This run uses the IHP SG13G2 PDK with a modified .lib file. The gates' delay, capacitance and power values were changed, so the results differ from those of the original IHP SG13G2. The other PDK files (.lef, .gds, wire RC) are unchanged.

$ cat config.mk
export PLATFORM = ihp-sg13g2
export DESIGN_NAME = sdram_port
export DESIGN_NICKNAME = d
export VERILOG_FILES = /design/src/rtl/sdram_port.sv
export SDC_FILE = /design/constraint.sdc
export NUM_CORES = 1
export LEC_CHECK = 0
export ABC_AREA = 0
export BUFFER_PORTS_ARGS = -buffer_cell sg13g2_buf_2
export CAP_MARGIN = 20
export CORE_AREA = 20 20 344 347
export CTS_BUF_LIST = sg13g2_buf_4 sg13g2_buf_8
export CTS_CLUSTER_SIZE = 8
export DETAILED_ROUTE_END_ITERATION = 8
export DIE_AREA = 0 0 364 367
export GPL_TIMING_DRIVEN = 0
export LIB_FILES = /design/modified/sg13g2_stdcell_typ_1p20V_25C.lib
export PLACE_DENSITY = 0.45
export SLEW_MARGIN = 20
export SYNTH_ARGS = -nofsm -noshare
export SYNTH_HDL_FRONTEND = slang
export SYNTH_SLANG_ARGS = --single-unit
$ cat constraint.sdc
create_clock -name clk -period 3.5 [get_ports clk]
set_input_delay 0.7 -clock clk [delete_from_list [all_inputs] [get_ports clk]]
set_output_delay 0.7 -clock clk [all_outputs]
set_load 0.005 [all_outputs]
$ cat src/rtl/sdram_port.sv
// sdram_port: posted-write queue plus read port in front of one toggle-handshake SDRAM channel,
// with store-to-load forwarding from queued writes and a post-reset drain of any in-flight transfer.
module sdram_port #(
   parameter int ADDR_BITS = 24,
   parameter int DEPTH     = 4
) (
   input  logic                 clk,
   input  logic                 reset,
   input  logic                 wr_valid,
   output logic                 wr_ready,
   input  logic [ADDR_BITS-1:0] wr_addr,
   input  logic [15:0]          wr_data,
   input  logic                 rd_valid,
   output logic                 rd_ready,
   input  logic [ADDR_BITS-1:0] rd_addr,
   output logic [15:0]          rd_data,
   output logic                 rd_done,
   output logic                 ch_req,
   input  logic                 ch_ack,
   output logic                 ch_we,
   output logic [ADDR_BITS-1:0] ch_address,
   output logic [15:0]          ch_data_write,
   input  logic [15:0]          ch_data_read
);
   localparam int PW = $clog2(DEPTH);
   typedef enum logic [1:0] {IDLE, BUSY, DRAIN} state_t;
   state_t state, state_n;
   logic [ADDR_BITS-1:0] addr_q [DEPTH];
   logic [15:0] data_q [DEPTH];
   logic [PW-1:0] wp, rp;
   logic [PW:0] count;
   logic [ADDR_BITS-1:0] pend_addr;
   logic pending, is_rd, push, pop, rd_acc, issue, done, synced, hit;
   logic req_q = 1'b0;
   logic [15:0] fwd;
   assign ch_req   = req_q;
   assign synced   = ch_ack == req_q;
   assign wr_ready = count != (PW+1)'(DEPTH) && state != DRAIN;
   assign rd_ready = !pending && state != DRAIN;
   assign push     = wr_valid && wr_ready;
   assign rd_acc   = rd_valid && rd_ready;
   always_comb begin
      issue   = state == IDLE && (pending || count != '0);
      done    = state == BUSY && synced;
      pop     = done && !is_rd;
      state_n = issue ? BUSY : (done || (state == DRAIN && synced)) ? IDLE : state;
   end
   // Walk oldest to newest so the newest match wins; a same-cycle write is newer still.
   always_comb begin
      hit = 1'b0;
      fwd = '0;
      for (int i = 0; i < DEPTH; i++)
         if ((PW+1)'(i) < count && addr_q[rp + PW'(i)] == rd_addr) begin
            hit = 1'b1;
            fwd = data_q[rp + PW'(i)];
         end
      if (push && wr_addr == rd_addr) begin
         hit = 1'b1;
         fwd = wr_data;
      end
   end
   always_ff @(posedge clk)
      if (push) begin
         addr_q[wp] <= wr_addr;
         data_q[wp] <= wr_data;
      end
   // The request toggle survives reset so an outstanding transfer can still be matched by its ack.
   always_ff @(posedge clk)
      if (!reset && issue) req_q <= ~req_q;
   always_ff @(posedge clk) begin
      if (reset) begin
         state         <= synced ? IDLE : DRAIN;
         wp            <= '0;
         rp            <= '0;
         count         <= '0;
         pending       <= 1'b0;
         pend_addr     <= '0;
         is_rd         <= 1'b0;
         rd_done       <= 1'b0;
         rd_data       <= '0;
         ch_we         <= 1'b0;
         ch_address    <= '0;
         ch_data_write <= '0;
      end else begin
         state   <= state_n;
         rd_done <= 1'b0;
         if (push) wp <= wp + 1'b1;
         if (pop) rp <= rp + 1'b1;
         count <= count + (PW+1)'(push) - (PW+1)'(pop);
         if (rd_acc && hit) begin
            rd_data <= fwd;
            rd_done <= 1'b1;
         end else if (rd_acc) begin
            pending   <= 1'b1;
            pend_addr <= rd_addr;
         end
         if (done && is_rd) begin
            rd_data <= ch_data_read;
            rd_done <= 1'b1;
            pending <= 1'b0;
         end
         if (issue) begin
            is_rd         <= pending;
            ch_we         <= !pending;
            ch_address    <= pending ? pend_addr : addr_q[rp];
            ch_data_write <= pending ? ch_data_write : data_q[rp];
         end
      end
   end
endmodule

$ cat ihp-sg13g2_excerpts/config.mk
# Excerpt of ihp-sg13g2/config.mk
# A value set with ?= is a default, which the design's own settings replace.
export DONT_USE_CELLS += \
sg13g2_lgcp_1 \
sg13g2_sighold \
sg13g2_slgcp_1 \
sg13g2_dfrbp_2
export IO_PLACER_V ?= Metal2
export IO_PLACER_H ?= Metal3
export CORE_MARGIN ?= 17.5
export PLACE_DENSITY ?= 0.65
export MIN_ROUTING_LAYER    ?= Metal2
export MAX_ROUTING_LAYER    ?= Metal5
$ cat ihp-sg13g2_excerpts/tech.lef
# Excerpt of ihp-sg13g2/lef/sg13g2_tech.lef
LAYER Metal2
  TYPE ROUTING ;
  DIRECTION VERTICAL ;
  PITCH 0.48 ;
  WIDTH 0.20 ;
END Metal2
LAYER Metal3
  TYPE ROUTING ;
  DIRECTION HORIZONTAL ;
  PITCH 0.42 ;
  WIDTH 0.20 ;
END Metal3
LAYER Metal4
  TYPE ROUTING ;
  DIRECTION VERTICAL ;
  PITCH 0.48 ;
  WIDTH 0.20 ;
END Metal4
LAYER Metal5
  TYPE ROUTING ;
  DIRECTION HORIZONTAL ;
  PITCH 0.42 ;
  WIDTH 0.20 ;
END Metal5
# Excerpt of ihp-sg13g2/lef/sg13g2_stdcell.lef
SITE CoreSite
  CLASS CORE ;
  SIZE 0.48 BY 3.78 ;
END CoreSite
$ cat ihp-sg13g2_excerpts/setRC.tcl
# Excerpt of ihp-sg13g2/setRC.tcl
# Resistance in kohm and capacitance in pF, per um of wire. Final timing uses extracted values instead.
set_layer_rc -layer Metal2 -resistance 2.53519E-03 -capacitance 1.69121E-04
set_layer_rc -layer Metal3 -resistance 1.54329E-03 -capacitance 1.82832E-04
set_layer_rc -layer Metal4 -resistance 6.31424E-04 -capacitance 1.66454E-04
set_layer_rc -layer Metal5 -resistance 6.84051E-04 -capacitance 8.57431E-05
set_wire_rc -signal -resistance 2.07259E-03 -capacitance 1.73072E-04
set_wire_rc -clock -resistance 2.48603E-03 -capacitance 1.44812E-04
$ cat ihp-sg13g2_excerpts/modified/cells.lib
/* modified .lib (not the original values) */
/* An excerpt, not the whole library; the values are the modified ones that the flow read. It holds,
   for a selection of cell families, the type with the most instances after synthesis of the first
   run. It also covers part of the worst setup path after layout of the first run. Delay tables are
   given for some arcs of that path, cut to the rows and columns near its slews and loads. Of an
   arc's conditions, only those that set its delay on the path are kept. Further tables are
   examples, with their first few index points only. Everything else is left out. */
/* /design/modified/sg13g2_stdcell_typ_1p20V_25C.lib (modified) */
library (sg13g2_stdcell_typ_1p20V_25C) {
  delay_model : table_lookup;
  capacitive_load_unit (1,pf);
  leakage_power_unit : "1pW";
  time_unit : "1ns";
  voltage_unit : "1V";
  nom_voltage : 1.2;
  power_lut_template (POWER_7x7ds1) {
    variable_1 : input_transition_time;
    variable_2 : total_output_net_capacitance;
  }
  lu_table_template (TIMING_DELAY_7x7ds1) {
    variable_1 : input_net_transition;
    variable_2 : total_output_net_capacitance;
  }
  power_lut_template (passive_POWER_7x1ds1) {
    variable_1 : input_transition_time;
  }
  cell (sg13g2_a21oi_1) {
    area : 9.072;
    cell_leakage_power : 191.177;
    pin (Y) {
      direction : "output";
      function : "!((A1*A2)+B1)";
      internal_power () {
        related_pin : "B1";
        rise_power (POWER_7x7ds1) {
          index_1 ("0.0186, 0.0966, 0.174");
          index_2 ("0.001, 0.0234, 0.039");
          values ( \
            "0.00370403, 0.00444306, 0.00437489", \
            "0.00360585, 0.00403202, 0.00411135", \
            "0.0038602, 0.00390558, 0.00400386" \
          );
        }
      }
    }
    pin (A1) {
      direction : "input";
      capacitance : 0.00232072;
      rise_capacitance : 0.00229916;
      fall_capacitance : 0.00234228;
    }
    pin (A2) {
      direction : "input";
      capacitance : 0.00234811;
      rise_capacitance : 0.00238378;
      fall_capacitance : 0.00231243;
    }
    pin (B1) {
      direction : "input";
      capacitance : 0.00221628;
      rise_capacitance : 0.00227058;
      fall_capacitance : 0.002162;
    }
  }
  cell (sg13g2_a221oi_1) {
    area : 14.5152;
    pin (Y) {
      direction : "output";
      function : "!((A1*A2)+(B1*B2)+C1)";
      timing () {
        related_pin : "A1";
        timing_sense : negative_unate;
        timing_type : combinational;
        when : "(A2 * !B1 * !B2 * !C1)";
        cell_fall (TIMING_DELAY_7x7ds1) {
          index_1 ("0.0966, 0.174");
          index_2 ("0.0234, 0.039");
          values ( \
            "0.189653, 0.254045", \
            "0.227381, 0.29422" \
          );
        }
      }
    }
    pin (A1) {
      direction : "input";
      capacitance : 0.00228424;
      rise_capacitance : 0.00226476;
      fall_capacitance : 0.00230372;
    }
    pin (A2) {
      direction : "input";
      capacitance : 0.0023119;
      rise_capacitance : 0.00234909;
      fall_capacitance : 0.00227473;
    }
    pin (B1) {
      direction : "input";
      capacitance : 0.00225189;
      rise_capacitance : 0.00224548;
      fall_capacitance : 0.00225829;
    }
    pin (B2) {
      direction : "input";
      capacitance : 0.00232585;
      rise_capacitance : 0.00237564;
      fall_capacitance : 0.00227607;
    }
    pin (C1) {
      direction : "input";
      capacitance : 0.00219904;
      rise_capacitance : 0.00225869;
      fall_capacitance : 0.00213939;
    }
  }
  cell (sg13g2_and2_1) {
    area : 9.072;
    cell_leakage_power : 170.636;
    pin (X) {
      direction : "output";
      function : "(A*B)";
      timing () {
        related_pin : "A";
        timing_sense : positive_unate;
        timing_type : combinational;
        cell_rise (TIMING_DELAY_7x7ds1) {
          index_1 ("0.0186, 0.0966, 0.174");
          index_2 ("0.001, 0.0234, 0.039");
          values ( \
            "0.0696124, 0.141836, 0.187724", \
            "0.103412, 0.176657, 0.222466", \
            "0.125592, 0.199705, 0.24575" \
          );
        }
      }
    }
    pin (A) {
      direction : "input";
      capacitance : 0.00233916;
      rise_capacitance : 0.00234082;
      fall_capacitance : 0.00233748;
    }
    pin (B) {
      direction : "input";
      capacitance : 0.00233323;
      rise_capacitance : 0.00238234;
      fall_capacitance : 0.00228412;
    }
  }
  cell (sg13g2_buf_1) {
    area : 7.2576;
    cell_leakage_power : 163.269;
    pin (X) {
      direction : "output";
      function : "A";
    }
    pin (A) {
      direction : "input";
      capacitance : 0.00226339;
      rise_capacitance : 0.00229273;
      fall_capacitance : 0.00223405;
    }
  }
  cell (sg13g2_buf_2) {
    area : 9.072;
    pin (X) {
      direction : "output";
      function : "A";
      timing () {
        related_pin : "A";
        timing_sense : positive_unate;
        timing_type : combinational;
        cell_fall (TIMING_DELAY_7x7ds1) {
          index_1 ("0.0186, 0.0966, 0.174");
          index_2 ("0.001, 0.0468");
          values ( \
            "0.0781411, 0.156887", \
            "0.124581, 0.204991", \
            "0.155113, 0.237961" \
          );
        }
      }
    }
    pin (A) {
      direction : "input";
      capacitance : 0.00261926;
      rise_capacitance : 0.002663;
      fall_capacitance : 0.00257552;
    }
  }
  cell (sg13g2_dfrbpq_1) {
    area : 48.9888;
    cell_leakage_power : 602.409;
    pin (Q) {
      direction : "output";
      function : "IQ";
      timing () {
        related_pin : "CLK";
        timing_sense : non_unate;
        timing_type : rising_edge;
        cell_rise (TIMING_DELAY_7x7ds1) {
          index_1 ("0.0186, 0.0966, 0.174");
          index_2 ("0.001, 0.0234");
          values ( \
            "0.115671, 0.163951", \
            "0.143473, 0.192179", \
            "0.162468, 0.211085" \
          );
        }
      }
    }
    pin (CLK) {
      direction : "input";
      capacitance : 0.00293586;
      rise_capacitance : 0.00314751;
      fall_capacitance : 0.00268893;
      internal_power () {
        rise_power (passive_POWER_7x1ds1) {
          index_1 ("0.0186, 0.0966, 0.174");
          values ( \
            "0.01889, 0.0182295, 0.0182746" \
          );
        }
      }
    }
    pin (D) {
      direction : "input";
      capacitance : 0.0015048;
      rise_capacitance : 0.0014941;
      fall_capacitance : 0.0015155;
    }
    pin (RESET_B) {
      direction : "input";
      capacitance : 0.00539186;
      rise_capacitance : 0.00540239;
      fall_capacitance : 0.00538308;
    }
    ff (IQ,IQN) {
      clear : "RESET_B'";
      clocked_on : "CLK";
      next_state : "D";
    }
  }
  cell (sg13g2_inv_1) {
    area : 5.4432;
    cell_leakage_power : 121.596;
    pin (Y) {
      direction : "output";
      function : "!(A)";
      timing () {
        related_pin : "A";
        timing_sense : negative_unate;
        timing_type : combinational;
        cell_rise (TIMING_DELAY_7x7ds1) {
          index_1 ("0.0186, 0.0966, 0.174");
          index_2 ("0.001, 0.0234, 0.039");
          values ( \
            "0.0187139, 0.0772562, 0.116605", \
            "0.0362484, 0.115915, 0.156831", \
            "0.045008, 0.146537, 0.192226" \
          );
        }
      }
    }
    pin (A) {
      direction : "input";
      capacitance : 0.00240866;
      rise_capacitance : 0.00245213;
      fall_capacitance : 0.0023652;
    }
  }
  cell (sg13g2_mux2_1) {
    area : 18.144;
    cell_leakage_power : 433.557;
    pin (X) {
      direction : "output";
      function : "(!S*A0)+(S*A1)";
      internal_power () {
        related_pin : "S";
        rise_power (POWER_7x7ds1) {
          index_1 ("0.0186, 0.0966, 0.174");
          index_2 ("0.001, 0.0234, 0.039");
          values ( \
            "0.00889523, 0.00926822, 0.00929517", \
            "0.00880572, 0.0091598, 0.00921703", \
            "0.00877515, 0.00905984, 0.0091202" \
          );
        }
      }
    }
    pin (A0) {
      direction : "input";
      capacitance : 0.00280836;
      rise_capacitance : 0.00285124;
      fall_capacitance : 0.00276546;
    }
    pin (A1) {
      direction : "input";
      capacitance : 0.00291346;
      rise_capacitance : 0.00295617;
      fall_capacitance : 0.00287074;
    }
    pin (S) {
      direction : "input";
      capacitance : 0.00510081;
      rise_capacitance : 0.00514756;
      fall_capacitance : 0.00505407;
    }
  }
  cell (sg13g2_mux4_1) {
    area : 38.1024;
    pin (X) {
      direction : "output";
      function : "(A0*(!S0*!S1))+(A1*(S0*!S1))+(A2*(!S0*S1))+(A3*(S0*S1))";
      timing () {
        related_pin : "S0";
        timing_sense : negative_unate;
        timing_type : combinational;
        when : "(A2 * !A3 * S1)";
        cell_fall (TIMING_DELAY_7x7ds1) {
          index_1 ("0.3294, 0.6408");
          index_2 ("0.001, 0.0234, 0.039");
          values ( \
            "0.219668, 0.279255, 0.308658", \
            "0.260753, 0.320539, 0.349845" \
          );
        }
      }
    }
    pin (A0) {
      direction : "input";
      capacitance : 0.00281022;
      rise_capacitance : 0.00285414;
      fall_capacitance : 0.00276631;
    }
    pin (A1) {
      direction : "input";
      capacitance : 0.00278734;
      rise_capacitance : 0.00282856;
      fall_capacitance : 0.00274613;
    }
    pin (A2) {
      direction : "input";
      capacitance : 0.00280886;
      rise_capacitance : 0.00285103;
      fall_capacitance : 0.00276669;
    }
    pin (A3) {
      direction : "input";
      capacitance : 0.00287124;
      rise_capacitance : 0.00291222;
      fall_capacitance : 0.00283024;
    }
    pin (S0) {
      direction : "input";
      capacitance : 0.00833127;
      rise_capacitance : 0.00992897;
      fall_capacitance : 0.00673357;
    }
    pin (S1) {
      direction : "input";
      capacitance : 0.00506823;
      rise_capacitance : 0.00512403;
      fall_capacitance : 0.00501243;
    }
  }
  cell (sg13g2_nand2_1) {
    area : 7.2576;
    cell_leakage_power : 123.493;
    pin (Y) {
      direction : "output";
      function : "!(A*B)";
    }
    pin (A) {
      direction : "input";
      capacitance : 0.00291479;
      rise_capacitance : 0.00295692;
      fall_capacitance : 0.00287266;
    }
    pin (B) {
      direction : "input";
      capacitance : 0.0030079;
      rise_capacitance : 0.00312699;
      fall_capacitance : 0.0028888;
    }
  }
  cell (sg13g2_nand3_1) {
    area : 9.072;
    pin (Y) {
      direction : "output";
      function : "!(A*B*C)";
      timing () {
        related_pin : "C";
        timing_sense : negative_unate;
        timing_type : combinational;
        cell_fall (TIMING_DELAY_7x7ds1) {
          index_1 ("0.174, 0.3294");
          index_2 ("0.001, 0.0234, 0.039");
          values ( \
            "0.0849056, 0.212656, 0.293116", \
            "0.104762, 0.251115, 0.33621" \
          );
        }
      }
    }
    pin (A) {
      direction : "input";
      capacitance : 0.00290857;
      rise_capacitance : 0.0029449;
      fall_capacitance : 0.00287224;
    }
    pin (B) {
      direction : "input";
      capacitance : 0.00303958;
      rise_capacitance : 0.00314606;
      fall_capacitance : 0.00293311;
    }
    pin (C) {
      direction : "input";
      capacitance : 0.00300896;
      rise_capacitance : 0.00313125;
      fall_capacitance : 0.00288667;
    }
  }
  cell (sg13g2_nor2_1) {
    area : 7.2576;
    cell_leakage_power : 107.801;
    pin (Y) {
      direction : "output";
      function : "!(A+B)";
      timing () {
        related_pin : "B";
        timing_sense : negative_unate;
        timing_type : combinational;
        cell_rise (TIMING_DELAY_7x7ds1) {
          index_1 ("0.174, 0.3294");
          index_2 ("0.001, 0.0234, 0.039");
          values ( \
            "0.0537124, 0.179701, 0.249226", \
            "0.0665278, 0.224098, 0.300811" \
          );
        }
      }
    }
    pin (A) {
      direction : "input";
      capacitance : 0.00246295;
      rise_capacitance : 0.00243987;
      fall_capacitance : 0.00248604;
    }
    pin (B) {
      direction : "input";
      capacitance : 0.00236444;
      rise_capacitance : 0.00242414;
      fall_capacitance : 0.00230473;
    }
  }
  cell (sg13g2_o21ai_1) {
    area : 9.072;
    cell_leakage_power : 248.214;
    pin (Y) {
      direction : "output";
      function : "!((A1+A2)*B1)";
      timing () {
        related_pin : "A2";
        timing_sense : negative_unate;
        timing_type : combinational;
        cell_rise (TIMING_DELAY_7x7ds1) {
          index_1 ("0.0966, 0.174, 0.3294");
          index_2 ("0.001, 0.0234, 0.039");
          values ( \
            "0.0852605, 0.244432, 0.348925", \
            "0.105286, 0.278191, 0.383108", \
            "0.134176, 0.340947, 0.452047" \
          );
        }
      }
    }
    pin (A1) {
      direction : "input";
      capacitance : 0.00367499;
      rise_capacitance : 0.00377596;
      fall_capacitance : 0.00357402;
    }
    pin (A2) {
      direction : "input";
      capacitance : 0.00364125;
      rise_capacitance : 0.00384502;
      fall_capacitance : 0.00343749;
    }
    pin (B1) {
      direction : "input";
      capacitance : 0.0034985;
      rise_capacitance : 0.00359659;
      fall_capacitance : 0.00340041;
    }
  }
  cell (sg13g2_or2_1) {
    area : 9.072;
    cell_leakage_power : 211.407;
    pin (X) {
      direction : "output";
      function : "(A+B)";
    }
    pin (A) {
      direction : "input";
      capacitance : 0.00286375;
      rise_capacitance : 0.00285279;
      fall_capacitance : 0.0028747;
    }
    pin (B) {
      direction : "input";
      capacitance : 0.00266466;
      rise_capacitance : 0.00272479;
      fall_capacitance : 0.00260451;
    }
  }
  cell (sg13g2_or3_1) {
    area : 12.7008;
    pin (X) {
      direction : "output";
      function : "(A+B+C)";
      timing () {
        related_pin : "C";
        timing_sense : positive_unate;
        timing_type : combinational;
        cell_fall (TIMING_DELAY_7x7ds1) {
          index_1 ("0.0186, 0.0966");
          index_2 ("0.0234, 0.039");
          values ( \
            "0.230453, 0.277695", \
            "0.266511, 0.313381" \
          );
        }
      }
    }
    pin (A) {
      direction : "input";
      capacitance : 0.00300931;
      rise_capacitance : 0.00302158;
      fall_capacitance : 0.00299705;
    }
    pin (B) {
      direction : "input";
      capacitance : 0.00293205;
      rise_capacitance : 0.00297468;
      fall_capacitance : 0.00288942;
    }
    pin (C) {
      direction : "input";
      capacitance : 0.00278757;
      rise_capacitance : 0.00289929;
      fall_capacitance : 0.00267586;
    }
  }
  cell (sg13g2_tiehi) {
    area : 7.2576;
    cell_leakage_power : 75.4859;
    pin (L_HI) {
      direction : "output";
      function : "1";
    }
  }
  cell (sg13g2_xnor2_1) {
    area : 14.5152;
    cell_leakage_power : 253.197;
    pin (Y) {
      direction : "output";
      function : "!(A^B)";
      timing () {
        related_pin : "B";
        timing_sense : positive_unate;
        timing_type : combinational;
        when : "A";
        cell_fall (TIMING_DELAY_7x7ds1) {
          index_1 ("0.0186, 0.0966");
          index_2 ("0.001, 0.0234");
          values ( \
            "0.0805727, 0.182773", \
            "0.116433, 0.221336" \
          );
        }
      }
    }
    pin (A) {
      direction : "input";
      capacitance : 0.00663371;
      rise_capacitance : 0.00667288;
      fall_capacitance : 0.00659455;
    }
    pin (B) {
      direction : "input";
      capacitance : 0.00600421;
      rise_capacitance : 0.00602934;
      fall_capacitance : 0.00597907;
    }
  }
}
The following results are with the modified .lib, not the original.
* Use of the excerpt's cells after synthesis of the first run
** Cells by type
- mux2_1 :: count 312, area of all instances 5660.9 µm²
- dfrbpq_1 :: count 256, area of all instances 12541.1 µm²
- nand2_1 :: count 140, area of all instances 1016.1 µm²
- buf_1 :: count 138, area of all instances 1001.5 µm²
- a21oi_1 :: count 127, area of all instances 1152.1 µm²
- xnor2_1 :: count 71, area of all instances 1030.6 µm²
- mux4_1 :: count 70, area of all instances 2667.2 µm²
- o21ai_1 :: count 68, area of all instances 616.9 µm²
- nor2_1 :: count 56, area of all instances 406.4 µm²
- inv_1 :: count 36, area of all instances 196.0 µm²
- buf_2 :: count 29, area of all instances 263.1 µm²
- or2_1 :: count 26, area of all instances 235.9 µm²
- and2_1 :: count 19, area of all instances 172.4 µm²
- a221oi_1 :: count 18, area of all instances 261.3 µm²
- nand3_1 :: count 10, area of all instances 90.7 µm²
- or3_1 :: count 1, area of all instances 12.7 µm²
- tiehi :: count 1, area of all instances 7.3 µm²
- other types (20) :: count 284, area of all instances 3819.6 µm²
- total :: count 1662, area of all instances 31151.7 µm²

* Worst setup path after layout of the first run, arc by arc
With extracted wires. A load is pins plus wire; the timer also models wire resistance, so a delay can differ from the table's value at that load.
** Start of the path
- Path kind :: reg-to-reg
- Clock arrival at the launching flip-flop :: 0.4306 ns
** Arc by arc
- dfrbpq_1 :: timing arc CLK to Q, edges rise to rise, wire delay to the input 0.0000 ns, input transition 0.0426 ns, fanout 1, load capacitance 0.0177 pF, arc delay 0.1604 ns
- buf_16 :: timing arc A to X, edges rise to rise, wire delay to the input 0.0001 ns, input transition 0.0590 ns, fanout 2, load capacitance 0.0214 pF, arc delay 0.1018 ns
- buf_4 :: timing arc A to X, edges rise to rise, wire delay to the input 0.0003 ns, input transition 0.0271 ns, fanout 8, load capacitance 0.0932 pF, arc delay 0.1907 ns
- buf_4 :: timing arc A to X, edges rise to rise, wire delay to the input 0.0049 ns, input transition 0.1346 ns, fanout 3, load capacitance 0.0345 pF, arc delay 0.1984 ns
- buf_1 :: timing arc A to X, edges rise to rise, wire delay to the input 0.0002 ns, input transition 0.0681 ns, fanout 8, load capacitance 0.0751 pF, arc delay 0.3590 ns
- mux4_1 :: timing arc S0 to X, edges rise to fall, wire delay to the input 0.0008 ns, input transition 0.3952 ns, fanout 1, load capacitance 0.0078 pF, arc delay 0.2465 ns
- xnor2_1 :: timing arc B to Y, edges fall to fall, wire delay to the input 0.0001 ns, input transition 0.0433 ns, fanout 1, load capacitance 0.0111 pF, arc delay 0.1382 ns
- nor4_1 :: timing arc A to Y, edges fall to rise, wire delay to the input 0.0002 ns, input transition 0.1123 ns, fanout 2, load capacitance 0.0185 pF, arc delay 0.2692 ns
- nand3_1 :: timing arc C to Y, edges rise to fall, wire delay to the input 0.0004 ns, input transition 0.2713 ns, fanout 1, load capacitance 0.0038 pF, arc delay 0.1144 ns
- or3_1 :: timing arc C to X, edges fall to fall, wire delay to the input 0.0000 ns, input transition 0.0651 ns, fanout 1, load capacitance 0.0244 pF, arc delay 0.2547 ns
- buf_2 :: timing arc A to X, edges fall to fall, wire delay to the input 0.0008 ns, input transition 0.1178 ns, fanout 6, load capacitance 0.0334 pF, arc delay 0.1898 ns
- buf_2 :: timing arc A to X, edges fall to fall, wire delay to the input 0.0010 ns, input transition 0.0832 ns, fanout 3, load capacitance 0.0190 pF, arc delay 0.1480 ns
- buf_1 :: timing arc A to X, edges fall to fall, wire delay to the input 0.0001 ns, input transition 0.0542 ns, fanout 8, load capacitance 0.0583 pF, arc delay 0.2565 ns
- nor2_1 :: timing arc B to Y, edges fall to rise, wire delay to the input 0.0002 ns, input transition 0.2359 ns, fanout 4, load capacitance 0.0217 pF, arc delay 0.1865 ns
- a221oi_1 :: timing arc A1 to Y, edges rise to fall, wire delay to the input 0.0002 ns, input transition 0.1738 ns, fanout 1, load capacitance 0.0344 pF, arc delay 0.2737 ns
- o21ai_1 :: timing arc A2 to Y, edges fall to rise, wire delay to the input 0.0014 ns, input transition 0.2386 ns, fanout 1, load capacitance 0.0024 pF, arc delay 0.1288 ns
** At the end point
- Data arrival time :: 3.6579 ns
- Data required time :: 3.8228 ns
- Path slack :: 0.1649 ns

The following results are with the modified .lib, not the original.
==> results of run 1 <==
-- per-layer routing --
metal	track usage (%)	vias up	wire, um
Metal5	0.1249	-	392
Metal4	0.2269	10	2142
Metal3	16.23	263	46420
Metal2	19.44	6487	43180
Metal1	-	6862	-
-- critical path, stage by stage, from the launching register on --
cell and delay (ns):
dfrbpq_1 0.16, buf_16 0.10, buf_4 0.19, buf_4 0.20, buf_1 0.36, mux4_1 0.25
xnor2_1 0.14, nor4_1 0.27, nand3_1 0.11, or3_1 0.25, buf_2 0.19, buf_2 0.15
buf_1 0.26, nor2_1 0.19, a221oi_1 0.27, o21ai_1 0.13
-- worst max path at each step --
stage / endpoint / startpoint / slack, ns
after floorplan: rd_data[11] / rd_addr[15] / 1.12
after global placement: rd_data[11] / rd_addr[15] / 0.18
after detailed placement: pend_addr[5] / rp[1] / -0.99
after CTS: rd_data[11] / register / 0.04
after global routing: rd_data[13] / rp[1] / 0.009
final: rd_data[10] / rp[1] / 0.16
-- layout by cell type, fill, tap and decap left out, types with 15 or more instances in the layout --
cell type,instances
a221oi_1,18
nor2_1,56
buf_4,23
buf_1,213
and3_1,17
o21ai_1,68
mux4_1,70
mux2_1,312
xnor2_1,71
a22oi_1,40
nor3_1,16
a21oi_1,127
nand2_1,140
xor2_1,33
nand2b_1,35
nand3b_1,17
dfrbpq_1,256
nand4_1,17
tiehi,256
or2_1,26
nor4_1,18
and2_1,19
buf_2,130
a21o_1,15
inv_1,39
buf_8,73
-- synthesized netlist by cell type (all sizes together) --
cell type,instances,share of area [%]
and2,19,0.55
nor2b,11,0.32
nor2,57,1.3
or4,3,0.15
or3,1,0.041
xor2,33,1.5
a221oi,18,0.84
nor4,20,0.77
xnor2,71,3.3
inv,38,0.68
nor3,16,0.47
and4,8,0.37
or2,26,0.76
mux4,70,8.6
nand3,10,0.29
a21o,15,0.61
a22oi,40,1.4
tiehi,1,0.023
buf,215,7.6
o21ai,68,2.0
nand2b,35,1.0
and3,17,0.69
a21oi,127,3.7
nand4,17,0.59
mux2,312,18
dfrbpq,256,40
nand2,141,3.3
nand3b,17,0.69
-- flip-flops by register name (all words and copies together), names as in the netlist, 2 cells and up, named ones only --
name           cells
addr_q            96
count              3
state              2
wp                 2
rp                 2
rd_data           16
ch_data_write     16
data_q            64
pend_addr         24
ch_address        24
-- kinds of logic after synthesis --
logic type | after synthesis
other | 1
AOI/OAI and AO/OA | 268
buffers and inverters | 253
xor gates and xnor gates | 104
DFF | 256
muxes | 382
and+or+nand+nor | 398
-- final cells by class --
class / instances / area, um^2
Buffer: 215 / 2364
Sequential cell: 256 / 12540
Fill cell: 6732 / 68220
Multi-Input combinational cell: 1152 / 16030
Inverter: 38 / 210.5
Timing Repair Buffer: 181 / 1533
Clock buffer: 49 / 1156
Clock inverter: 5 / 34.47
Tie cell: 256 / 1858
-- timing repair --
item / 4_1_cts / 5_1_grt
gates resized for setup: 19 / 12
pin swaps: 1 / 3
setup endpoints to repair: 41 / 22
cloned: 0 / 0
setup buffers: 1 / 0
-- power by group through the flow --
| stage | sequential [mW] | clock (mW) | combinational (mW) |
|---|---|---|---|
| after floorplan | 9.89 | 0 | 3.59 |
| final | 10.1 | 2.47 | 5.05 |
| after global routing | 10.2 | 2.61 | 5.43 |
| after global placement | 10.1 | 0 | 4.83 |
| after detailed placement | 10.2 | 0 | 5.01 |
| after CTS | 10.1 | 2.49 | 5.04 |
-- metrics by stage --
| stage | setup WS, ns | utilization [%] | power [mW] |
|---|---|---|---|
| 2_1_floorplan | 1.121 | - | 13.49 |
| 6_report | 0.1649 | 34.37 | 17.58 |
| 3_3_place_gp | 0.1842 | 32.45 | 14.95 |
| 3_5_place_dp | -0.9915 | 33.15 | 15.17 |
| 4_1_cts | 0.03910 | 34.34 | 17.59 |
| 5_1_grt | 0.008650 | 34.37 | 18.21 |
==> out/results.tsv, run 1 <==
stage	metric	value	unit
power	Static Leakage	5849	nW
finish	fraction of layout cells with a size suffix above 1	11.20	%
sta	Tmin final	3.335	ns
place	placed instance area	34460	um^2
drt	Remaining DRCs	0	
worst_setup_path	CP max FO	8	
power	NetSw	3.748	mW
sta	RSZ-0062 raised after global routing	no	
floorplanning	CORE AREA	103900	um^2
global_route	GRT Overall Usage	8.938	%
place	dpl cells	2097	
job	max_cap viols	0	
floorplanning	Initial Util	29.97	%
min_path	cell count of the worst hold path	2	
drt	Vias per Instance	6.330	
sta	worst clock skew	0.02840	ns
worst_setup_path	Worst R2R Start	rp[1]	
synth	largest family of logic cells by synthesized area	multiplexers	
finish	n_diodes	0	
cts	CTS Buf Count	42	
power	Flop pwr share	57.2	%
sta	final count of negative-setup-slack endpoints	0	
power	Power Internal	13.82	mW
min_path	hold wc startpoint	ch_we	
drt	DR pass1 iterations	4	
cts	CTS sink count	256	
synth	Seq/Total Area, Yosys	40.26	%
synth	post-synthesis cell area	31150	um^2
synth	mux share of post-synthesis cell area	26.73	%
finish	final instance area	35730	um^2
synth	synth warn	1	
worst_setup_path	CP arrival	3.66	ns
cts	Bufs on Longest Clock Path	3	
synth	#FFs+latches synth	256	
floorplanning	chip width	364	um
synth	simple-gate share of the synthesized area	11.35	%
drt	final WL	92140	um
power	PwrDens	492.0	nW/um^2
cts	# hold bufs at CTS	0	
power	fraction of power spent switching nets	21.32	%
worst_setup_path	FF-to-FF path depth	15	
sta	fmax	299.8	MHz
floorplanning	Taps Inserted	0	
power	Clk pwr share	14.1	%
place	Port Buffer Count	80	
synth	xor/xnor share of the synthesized area	4.846	%
global_route	vias in the first global route	14660	
worst_setup_path	Critical Path RT	3.82	ns
finish	P&R area growth vs syn	14.68	%
finish	fin nets	2227	
global_route	initial antenna violation count	0	
sta	setup TNS	0	ns
global_route	Overflow after GRT	0	
drt	drt wl/cell	42.82	um
floorplanning	die area	133600	um^2
worst_setup_path	crit path capture type	register	
floorplanning	Rows	85	
finish	fin cells	2152	
sta	Slew headroom	75.05	%
cts	worst skew pair latency	0.45	ns
power	Worst IR Drop VDD	6929	uV
drt	Post-DRT Antenna Nets	0	
worst_setup_path	CP startpoint kind	register	
worst_setup_path	FF-to-FF End	rd_data[10]	
synth	synthesized area per cell	18.74	um^2
sta	Fin. Hold Viols	0	
worst_setup_path	CP Class	register to register	
sta	max-fanout violation count	0	
drt	Detailed Route Iter0 Violations	695	
cts	Root Buffer	buf_8	
cts	H-tree levels	3	
cts	CTS tree	done	
drt	via count	13620	
place	gpl congestion	0.5348	
power	Comb pwr share	28.7	%
min_path	Worst Hold Class	register to register	
floorplanning	height of the die	367	um
global_route	first-pass GRT wire length	128400	um
sta	Min Hold Slack	0.2264	ns
cts	clk slew on worst S/H paths	0.04	ns
synth	post-synthesis cell count	1662	
floorplanning	I/O pin count	146	
sta	Final period util	95.29	%
sta	Worst-Margin Slew	0.6256	ns
min_path	Hold Crit Endpoint	ch_we	
sta	Slew Viols, Final	0	
global_route	largest net degree at the start of global routing	9	
worst_setup_path	R2R setup slack	0.16	ns
place	DP HPWL	76210	um
status	status	finished, final reports clean	
synth	complex-gate fraction of the synthesized area	8.522	%
synth	Yosys cell types	37	
No activity file was read; power rests on OpenSTA's default activity.
==> run 2, diff against run 1 <==
--- a/config.mk
+++ b/config.mk
@@ -5,14 +5,14 @@
 export SDC_FILE = /design/constraint.sdc
 export NUM_CORES = 1
 export LEC_CHECK = 0
-export ABC_AREA = 0
+export ABC_AREA = 1
 export BUFFER_PORTS_ARGS = -buffer_cell sg13g2_buf_2
 export CAP_MARGIN = 20
-export CORE_AREA = 20 20 344 347
+export CORE_AREA = 20 20 377 380
 export CTS_BUF_LIST = sg13g2_buf_4 sg13g2_buf_8
 export CTS_CLUSTER_SIZE = 8
 export DETAILED_ROUTE_END_ITERATION = 8
-export DIE_AREA = 0 0 364 367
+export DIE_AREA = 0 0 397 400
 export GPL_TIMING_DRIVEN = 0
 export LIB_FILES = /design/modified/sg13g2_stdcell_typ_1p20V_25C.lib
 export PLACE_DENSITY = 0.45
The following results are with the modified .lib, not the original.
==> out/results.tsv, run 2 <==
stage	metric	value	unit	change
drt	DR pass1 iterations	5		+1
finish	fin nets	3903		+75%
drt	Metal3 wire length	74800	um	+61%
drt	Detailed Route Iter0 Violations	1302		+87%
synth	Seq/Total Area, Yosys	33.05	%	-7.2 points
synth	mux share of post-synthesis cell area	0	%	-27 points
power	Worst IR Drop VDD	10830	uV	+56%
finish	fin cells	3829		+78%
cts	CTS sink count	256		unchanged
synth	Synth top area share	33.05	%	-7.2 points
power	Static Leakage	6974	nW	+19%
sta	Final period util	90.86	%	-4.4 points
cts	worst skew pair latency	0.45	ns	about the same
synth	synthesized area per cell	11.76	um^2	-37%
place	dpl cells	3773		+80%
min_path	Worst Hold Class	register to register		
cts	Post-CTS Setup Bufs	0		-1
sta	max-fanout violation count	0		unchanged
drt	Remaining DRCs	0		unchanged
sta	setup TNS	0	ns	unchanged
synth	complex-gate fraction of the synthesized area	10.80	%	+2.3 points
finish	Regs by FF count	addr_q (96), data_q (64)		
job	max_cap viols	0		unchanged
synth	synth warn	1		unchanged
status	status	finished, final reports clean		
power	Power, Total	21.44	mW	+22%
global_route	first-pass GRT wire length	193700	um	+51%
worst_setup_path	CP max FO	8		unchanged
cts	# hold bufs at CTS	0		unchanged
worst_setup_path	Worst path slowest cell	buf_1		
power	PwrDens	494.5	nW/um^2	+0.51%
drt	Metal4 wire len	6387	um	+200%
worst_setup_path	Critical Path RT	3.86	ns	+0.04 ns
drt	Post-DRT Antenna Nets	0		unchanged
synth	top post-synthesis cells by area	dfrbpq_1, nor2_1, a21oi_1, nand2_1, nor3_1		
worst_setup_path	CP arrival	3.54	ns	-0.12 ns
synth	post-synthesis cell area	37950	um^2	+22%
place	gpl congestion	0.5757		+7.6%
drt	via count	22370		+64%
sta	Slew Viols, Final	0		unchanged
place	pre-CTS setup slack	-0.08176	ns	+0.9098 ns
worst_setup_path	crit path capture type	register		
finish	n_diodes	0		unchanged
cts	H-tree levels	3		unchanged
floorplanning	height of the die	400	um	+9.0%
synth	xor/xnor share of the synthesized area	1.033	%	-3.8 points
synth	Yosys cell types	32		-14%
global_route	Overflow after GRT	0		unchanged
floorplanning	Rows	94		+11%
worst_setup_path	CP peak stage delay	0.31	ns	-0.05 ns
drt	drt wl/cell	37.02	um	-14%
floorplanning	I/O pin count	146		unchanged
synth	largest family of logic cells by synthesized area	simple AND/OR/NAND/NOR gates		
cts	Root Buffer	buf_8		
finish	Final Util	34.21	%	-0.16 points
drt	Vias per Instance	5.842		-7.7%
floorplanning	CORE AREA	126700	um^2	+22%
drt	WL Metal2	59560	um	+38%
finish	fraction of layout cells with a size suffix above 1	12.51	%	+1.3 points
sta	Tmin final	3.180	ns	-0.1551 ns
sta	worst clock skew	0.02634	ns	-0.002063 ns
finish	# fillers	8834		+31%
global_route	initial antenna violation count	0		unchanged
synth	area leader, netlist	dfrbpq_1		
worst_setup_path	CP Class	register to register		
synth	simple-gate share of the synthesized area	43.28	%	+32 points
sta	Slew headroom	80.01	%	+5.0 points
synth	#FFs+latches synth	256		unchanged
place	DP HPWL	121200	um	+59%
cts	CTS Buf Count	43		+2.4%
global_route	largest net degree at the start of global routing	9		unchanged
finish	P&R area growth vs syn	14.23	%	
finish	commonest non-fill, non-tap cell in the layout	nor2_1		
global_route	GRT Overall Usage	11.47	%	+2.5 points
sta	Min Hold Slack	0.2210	ns	-0.005360 ns
finish	final instance area	43350	um^2	+21%
synth	count leader, synth	nor2_1		
sta	Fin. Hold Viols	0		unchanged
floorplanning	Taps Inserted	0		unchanged
cts	Bufs on Longest Clock Path	3		unchanged
synth	top cells by count, synth	nor2_1, nand2_1, a21oi_1, dfrbpq_1, nor3_1		
place	Port Buffer Count	121		+51%
sta	final setup margin	0.3200	ns	+0.1551 ns
finish	Most flops, register	addr_q		
cts	CTS tree	done		
drt	final WL	141700	um	+54%
worst_setup_path	CP startpoint kind	register		
cts	clk slew on worst S/H paths	0.04	ns	about the same
sta	Worst-Margin Slew	0.5013	ns	-0.1243 ns
sta	RSZ-0062 raised after global routing	no		
finish	most frequent cells in the layout	nor2_1, nand2_1, a21oi_1		
synth	post-synthesis cell count	3228		+94%
floorplanning	chip width	397	um	+9.1%
finish	Largest register FFs	96		unchanged
sta	fmax	314.5	MHz	+4.9%
place	placed instance area	42120	um^2	+22%
floorplanning	Initial Util	29.95	%	about the same
sta	final count of negative-setup-slack endpoints	0		unchanged
synth	Most used DFF post-synth	dfrbpq_1		
floorplanning	die area	158800	um^2	+19%
global_route	vias in the first global route	22330		+52%
-- run 2: cell types whose count changed after synthesis, moves of 56 or more --
cell,before,now
nand2_1,140,342
mux4_1,70,0
nor2b_1,11,71
inv_1,36,207
nor3_1,16,238
mux2_1,312,0
nor2_2,1,96
xnor2_1,71,15
nor2_1,56,1152
a21oi_1,127,322
-- run 2: what timing repair did --
item,CTS,global route
endpoints found under the setup margin,6,8
pin swaps,0,0
endpoints found under the hold margin,0,0
resized for setup,1,2
-- run 2: final timing paths --
| kind | from | end | slack (ns) | depth (start not counted) |
|---|---|---|---|---|
| setup reg to reg | register | rd_data[7] | 0.32 | 29 |
| hold reg to reg | wp[0] | wp[0] | 0.22 | 2 |
| setup / recovery | register | rd_data[7] | 0.32 | 29 |
| hold / removal | wp[0] | wp[0] | 0.22 | 2 |
-- run 2: cells by family after synthesis --
family,count (synthesis)
simple gates,2053
flops,256
compound gates,443
xor+xnor,27
other cells,1
buf+inv,448
-- run 2: power breakdown --
part	total, mW	switching (mW)	internal, mW
Sequential	10.3	0.666	9.61
Clock	2.50	0.882	1.62
Combinational	8.65	5.01	3.64
Total	21.4	6.56	14.9
-- run 2: final cells by class --
class	count	area, um^2	share of cell area [%]
clock buffers	49	1156	2.666
plain buffers	232	3228	7.446
inverters	216	1256	2.896
repair buffers	290	2330	5.374
tie cells	256	1858	4.286
flip-flops and latches	256	12540	28.93
multi-input cells	2523	20920	48.25
clock inverters	7	63.50	0.1465
-- run 2: routing by layer --
| metal | vias up | track usage, % | share of wire [%] |
|---|---|---|---|
| Metal4 | 43 | 0.3586 | 4.5 |
| Metal3 | 705 | 21.98 | 53 |
| Metal1 | 11330 | - | - |
| Metal5 | - | 0.1618 | 0.70 |
| Metal2 | 10300 | 23.37 | 42 |
-- run 2: worst max-delay path: cells and delay by family, from the launching register on --
kind,cells,cell delay (ns)
flops,1,0.16
buf+inv,11,1.80
simple gates,18,1.09
==> run 3, diff against run 2 <==
--- a/config.mk
+++ b/config.mk
@@ -8,14 +8,15 @@
 export ABC_AREA = 1
 export BUFFER_PORTS_ARGS = -buffer_cell sg13g2_buf_2
 export CAP_MARGIN = 20
+export CELL_PAD_IN_SITES_DETAIL_PLACEMENT = 1
+export CELL_PAD_IN_SITES_GLOBAL_PLACEMENT = 2
 export CORE_AREA = 20 20 377 380
-export CTS_BUF_LIST = sg13g2_buf_4 sg13g2_buf_8
 export CTS_CLUSTER_SIZE = 8
 export DETAILED_ROUTE_END_ITERATION = 8
 export DIE_AREA = 0 0 397 400
 export GPL_TIMING_DRIVEN = 0
 export LIB_FILES = /design/modified/sg13g2_stdcell_typ_1p20V_25C.lib
-export PLACE_DENSITY = 0.45
+export PLACE_DENSITY = 0.67
 export SLEW_MARGIN = 20
 export SYNTH_ARGS = -nofsm -noshare
 export SYNTH_HDL_FRONTEND = slang
The following results are with the modified .lib, not the original.
==> out/results.tsv, run 3 (same netlist as run 2, synthesis figures left out) <==
stage	metric	value	unit	change
power	NetSw	7.012	mW	+6.9%
worst_setup_path	crit path capture type	register		
power	Comb pwr share	39.2	%	-1.2 points
place	pre-CTS setup slack	-0.1576	ns	-0.07583 ns
finish	fin cells	3814		-0.39%
floorplanning	CORE AREA	126700	um^2	unchanged
global_route	first-pass GRT wire length	211100	um	+9.0%
global_route	GRT Overall Usage	12.46	%	+0.99 points
global_route	Overflow after GRT	0		unchanged
worst_setup_path	Critical Path RT	3.80	ns	-0.06 ns
sta	final count of negative-setup-slack endpoints	0		unchanged
cts	H-tree levels	3		unchanged
finish	# fillers	9795		+11%
cts	Bufs on Longest Clock Path	3		unchanged
cts	CTS tree	done		
cts	CTS sink count	256		unchanged
global_route	largest net degree at the start of global routing	9		unchanged
sta	Final period util	91.76	%	+0.90 points
finish	commonest non-fill, non-tap cell in the layout	nor2_1		
cts	# hold bufs at CTS	0		unchanged
drt	Detailed Route Iter0 Violations	1067		-18%
sta	fmax	311.4	MHz	-0.98%
power	Power, Total	22.93	mW	+7.0%
place	placed instance area	42120	um^2	unchanged
place	DP HPWL	132900	um	+9.7%
worst_setup_path	CP startpoint kind	register		
status	status	finished, final reports clean		
finish	fraction of layout cells with a size suffix above 1	12.24	%	-0.27 points
power	fraction of power spent switching nets	30.58	%	-0.037 points
worst_setup_path	Worst path slowest cell	buf_1		
finish	Most flops, register	addr_q		
power	Worst IR Drop VDD	6644	uV	-39%
sta	Fin. Hold Viols	0		unchanged
finish	Multi-input gate area	20920	um^2	unchanged
cts	Root Buffer	buf_16		
sta	Tmin final	3.212	ns	+0.03150 ns
cts	worst skew pair latency	0.39	ns	-0.06 ns
finish	most frequent cells in the layout	nor2_1, nand2_1, a21oi_1		
global_route	vias in the first global route	23680		+6.1%
drt	via count	22620		+1.1%
finish	n_diodes	0		unchanged
sta	final setup margin	0.2885	ns	-0.03150 ns
finish	Largest register FFs	96		unchanged
finish	final instance area	43990	um^2	+1.5%
power	Static Leakage	6546	nW	-6.1%
sta	max-fanout violation count	0		unchanged
place	gpl congestion	0.5435		-5.6%
worst_setup_path	CP arrival	3.51	ns	-0.03 ns
place	dpl cells	3773		unchanged
floorplanning	Rows	94		unchanged
sta	Worst-Margin Slew	0.5642	ns	+0.06291 ns
drt	Remaining DRCs	0		unchanged
floorplanning	I/O pin count	146		unchanged
drt	DR pass1 iterations	5		unchanged
worst_setup_path	CP Class	register to register		
floorplanning	chip width	397	um	unchanged
cts	Post-CTS Setup Bufs	0		unchanged
drt	drt wl/cell	40.39	um	+9.1%
drt	Post-DRT Antenna Nets	0		unchanged
floorplanning	Initial Util	29.95	%	unchanged
floorplanning	die area	158800	um^2	unchanged
power	Flop pwr share	44.9	%	-3.1 points
worst_setup_path	most used cell along the critical path	nor2_1		
power	PwrDens	521.3	nW/um^2	+5.4%
finish	P&R area growth vs syn	15.92	%	
finish	fin nets	3901		-0.051%
drt	final WL	154100	um	+8.7%
min_path	Worst Hold Class	register to register		
worst_setup_path	CP max FO	8		unchanged
power	Clk pwr share	15.9	%	+4.2 points
drt	Vias per Instance	5.931		+1.5%
sta	Slew headroom	77.50	%	-2.5 points
floorplanning	Taps Inserted	0		unchanged
sta	worst clock skew	0.02089	ns	-0.005446 ns
job	max_cap viols	0		unchanged
power	Power Internal	15.91	mW	+7.0%
worst_setup_path	CP peak stage delay	0.26	ns	-0.05 ns
sta	RSZ-0062 raised after global routing	no		
global_route	initial antenna violation count	0		unchanged
sta	Slew Viols, Final	0		unchanged
place	Port Buffer Count	121		unchanged
floorplanning	height of the die	400	um	unchanged
finish	Regs by FF count	addr_q (96), data_q (64)		
finish	Reg area	12540	um^2	unchanged
cts	CTS Buf Count	41		-4.7%
cts	clk slew on worst S/H paths	0.03	ns	about the same
run 3: changes by cell type in the layout (fill, tap and decap cells not counted):
cell and change:
inv_8 -1, inv_2 -1, buf_8 -49, buf_16 +41
inv_4 -2, inv_1 -3
run 3: path summary, 6_finish.rpt:
| path | start | to | slack, ns | cells after the start |
|---|---|---|---|---|
| hold reg to reg | data_q[0][4] | data_q[0][4] | 0.22 | 2 |
| hold / removal | data_q[0][4] | data_q[0][4] | 0.22 | 2 |
| setup reg to reg | register | rd_data[9] | 0.29 | 28 |
| setup / recovery | register | rd_data[9] | 0.29 | 28 |
run 3: final cells by class:
cell class,count,area share (%)
flip-flops and latches,256,28.51
multi-input cells,2523,47.55
inverters,216,2.854
repair buffers,290,5.296
plain buffers,232,7.338
clock buffers,41,4.228
tie cells,256,4.224
run 3: repair_timing:
action / 4_1_cts / 5_1_grt
gates resized for setup: 1 / 2
pin swaps: 0 / 0
endpoints found under the setup margin: 8 / 10
run 3: worst max-delay path, delay by kind of cell, from the launching register on:
| family | cells | cell delay, ns |
|---|---|---|
| buffers and inverters | 11 | 1.84 |
| AND/OR/NAND/NOR | 17 | 1.13 |
| flip-flops | 1 | 0.16 |
run 3: power groups by stage:
stage / Sequential [mW] / Clock (mW) / Combinational [mW]
after floorplan: 10.0 / 0 / 5.45
after global placement: 10.3 / 0 / 8.26
after detailed placement: 10.4 / 0 / 8.79
after CTS: 10.3 / 3.67 / 8.82
after global routing: 10.4 / 3.79 / 9.75
final: 10.3 / 3.65 / 8.99
run 3: metrics by stage:
step | utilization (%) | TNS, ns | hold WS [ns]
floorplan | - | 0 | 0.2011
CTS | 34.71 | 0 | 0.2230
global route | 34.71 | 0 | 0.2306
global placement | 32.27 | 0 | 0.2094
detailed placement | 33.24 | -1.243 | 0.2143
finish | 34.71 | 0 | 0.2229
run 3: layer usage:
| layer | part of all wire, % | GRT usage (%) | vias up | wire length, um |
|---|---|---|---|---|
| Metal5 | 0.26 | 0.05108 | - | 398 |
| Metal4 | 2.5 | 0.1009 | 26 | 3860 |
| Metal3 | 53 | 23.80 | 485 | 81380 |
| Metal2 | 44 | 25.92 | 10810 | 68420 |
| Metal1 | - | - | 11300 | - |
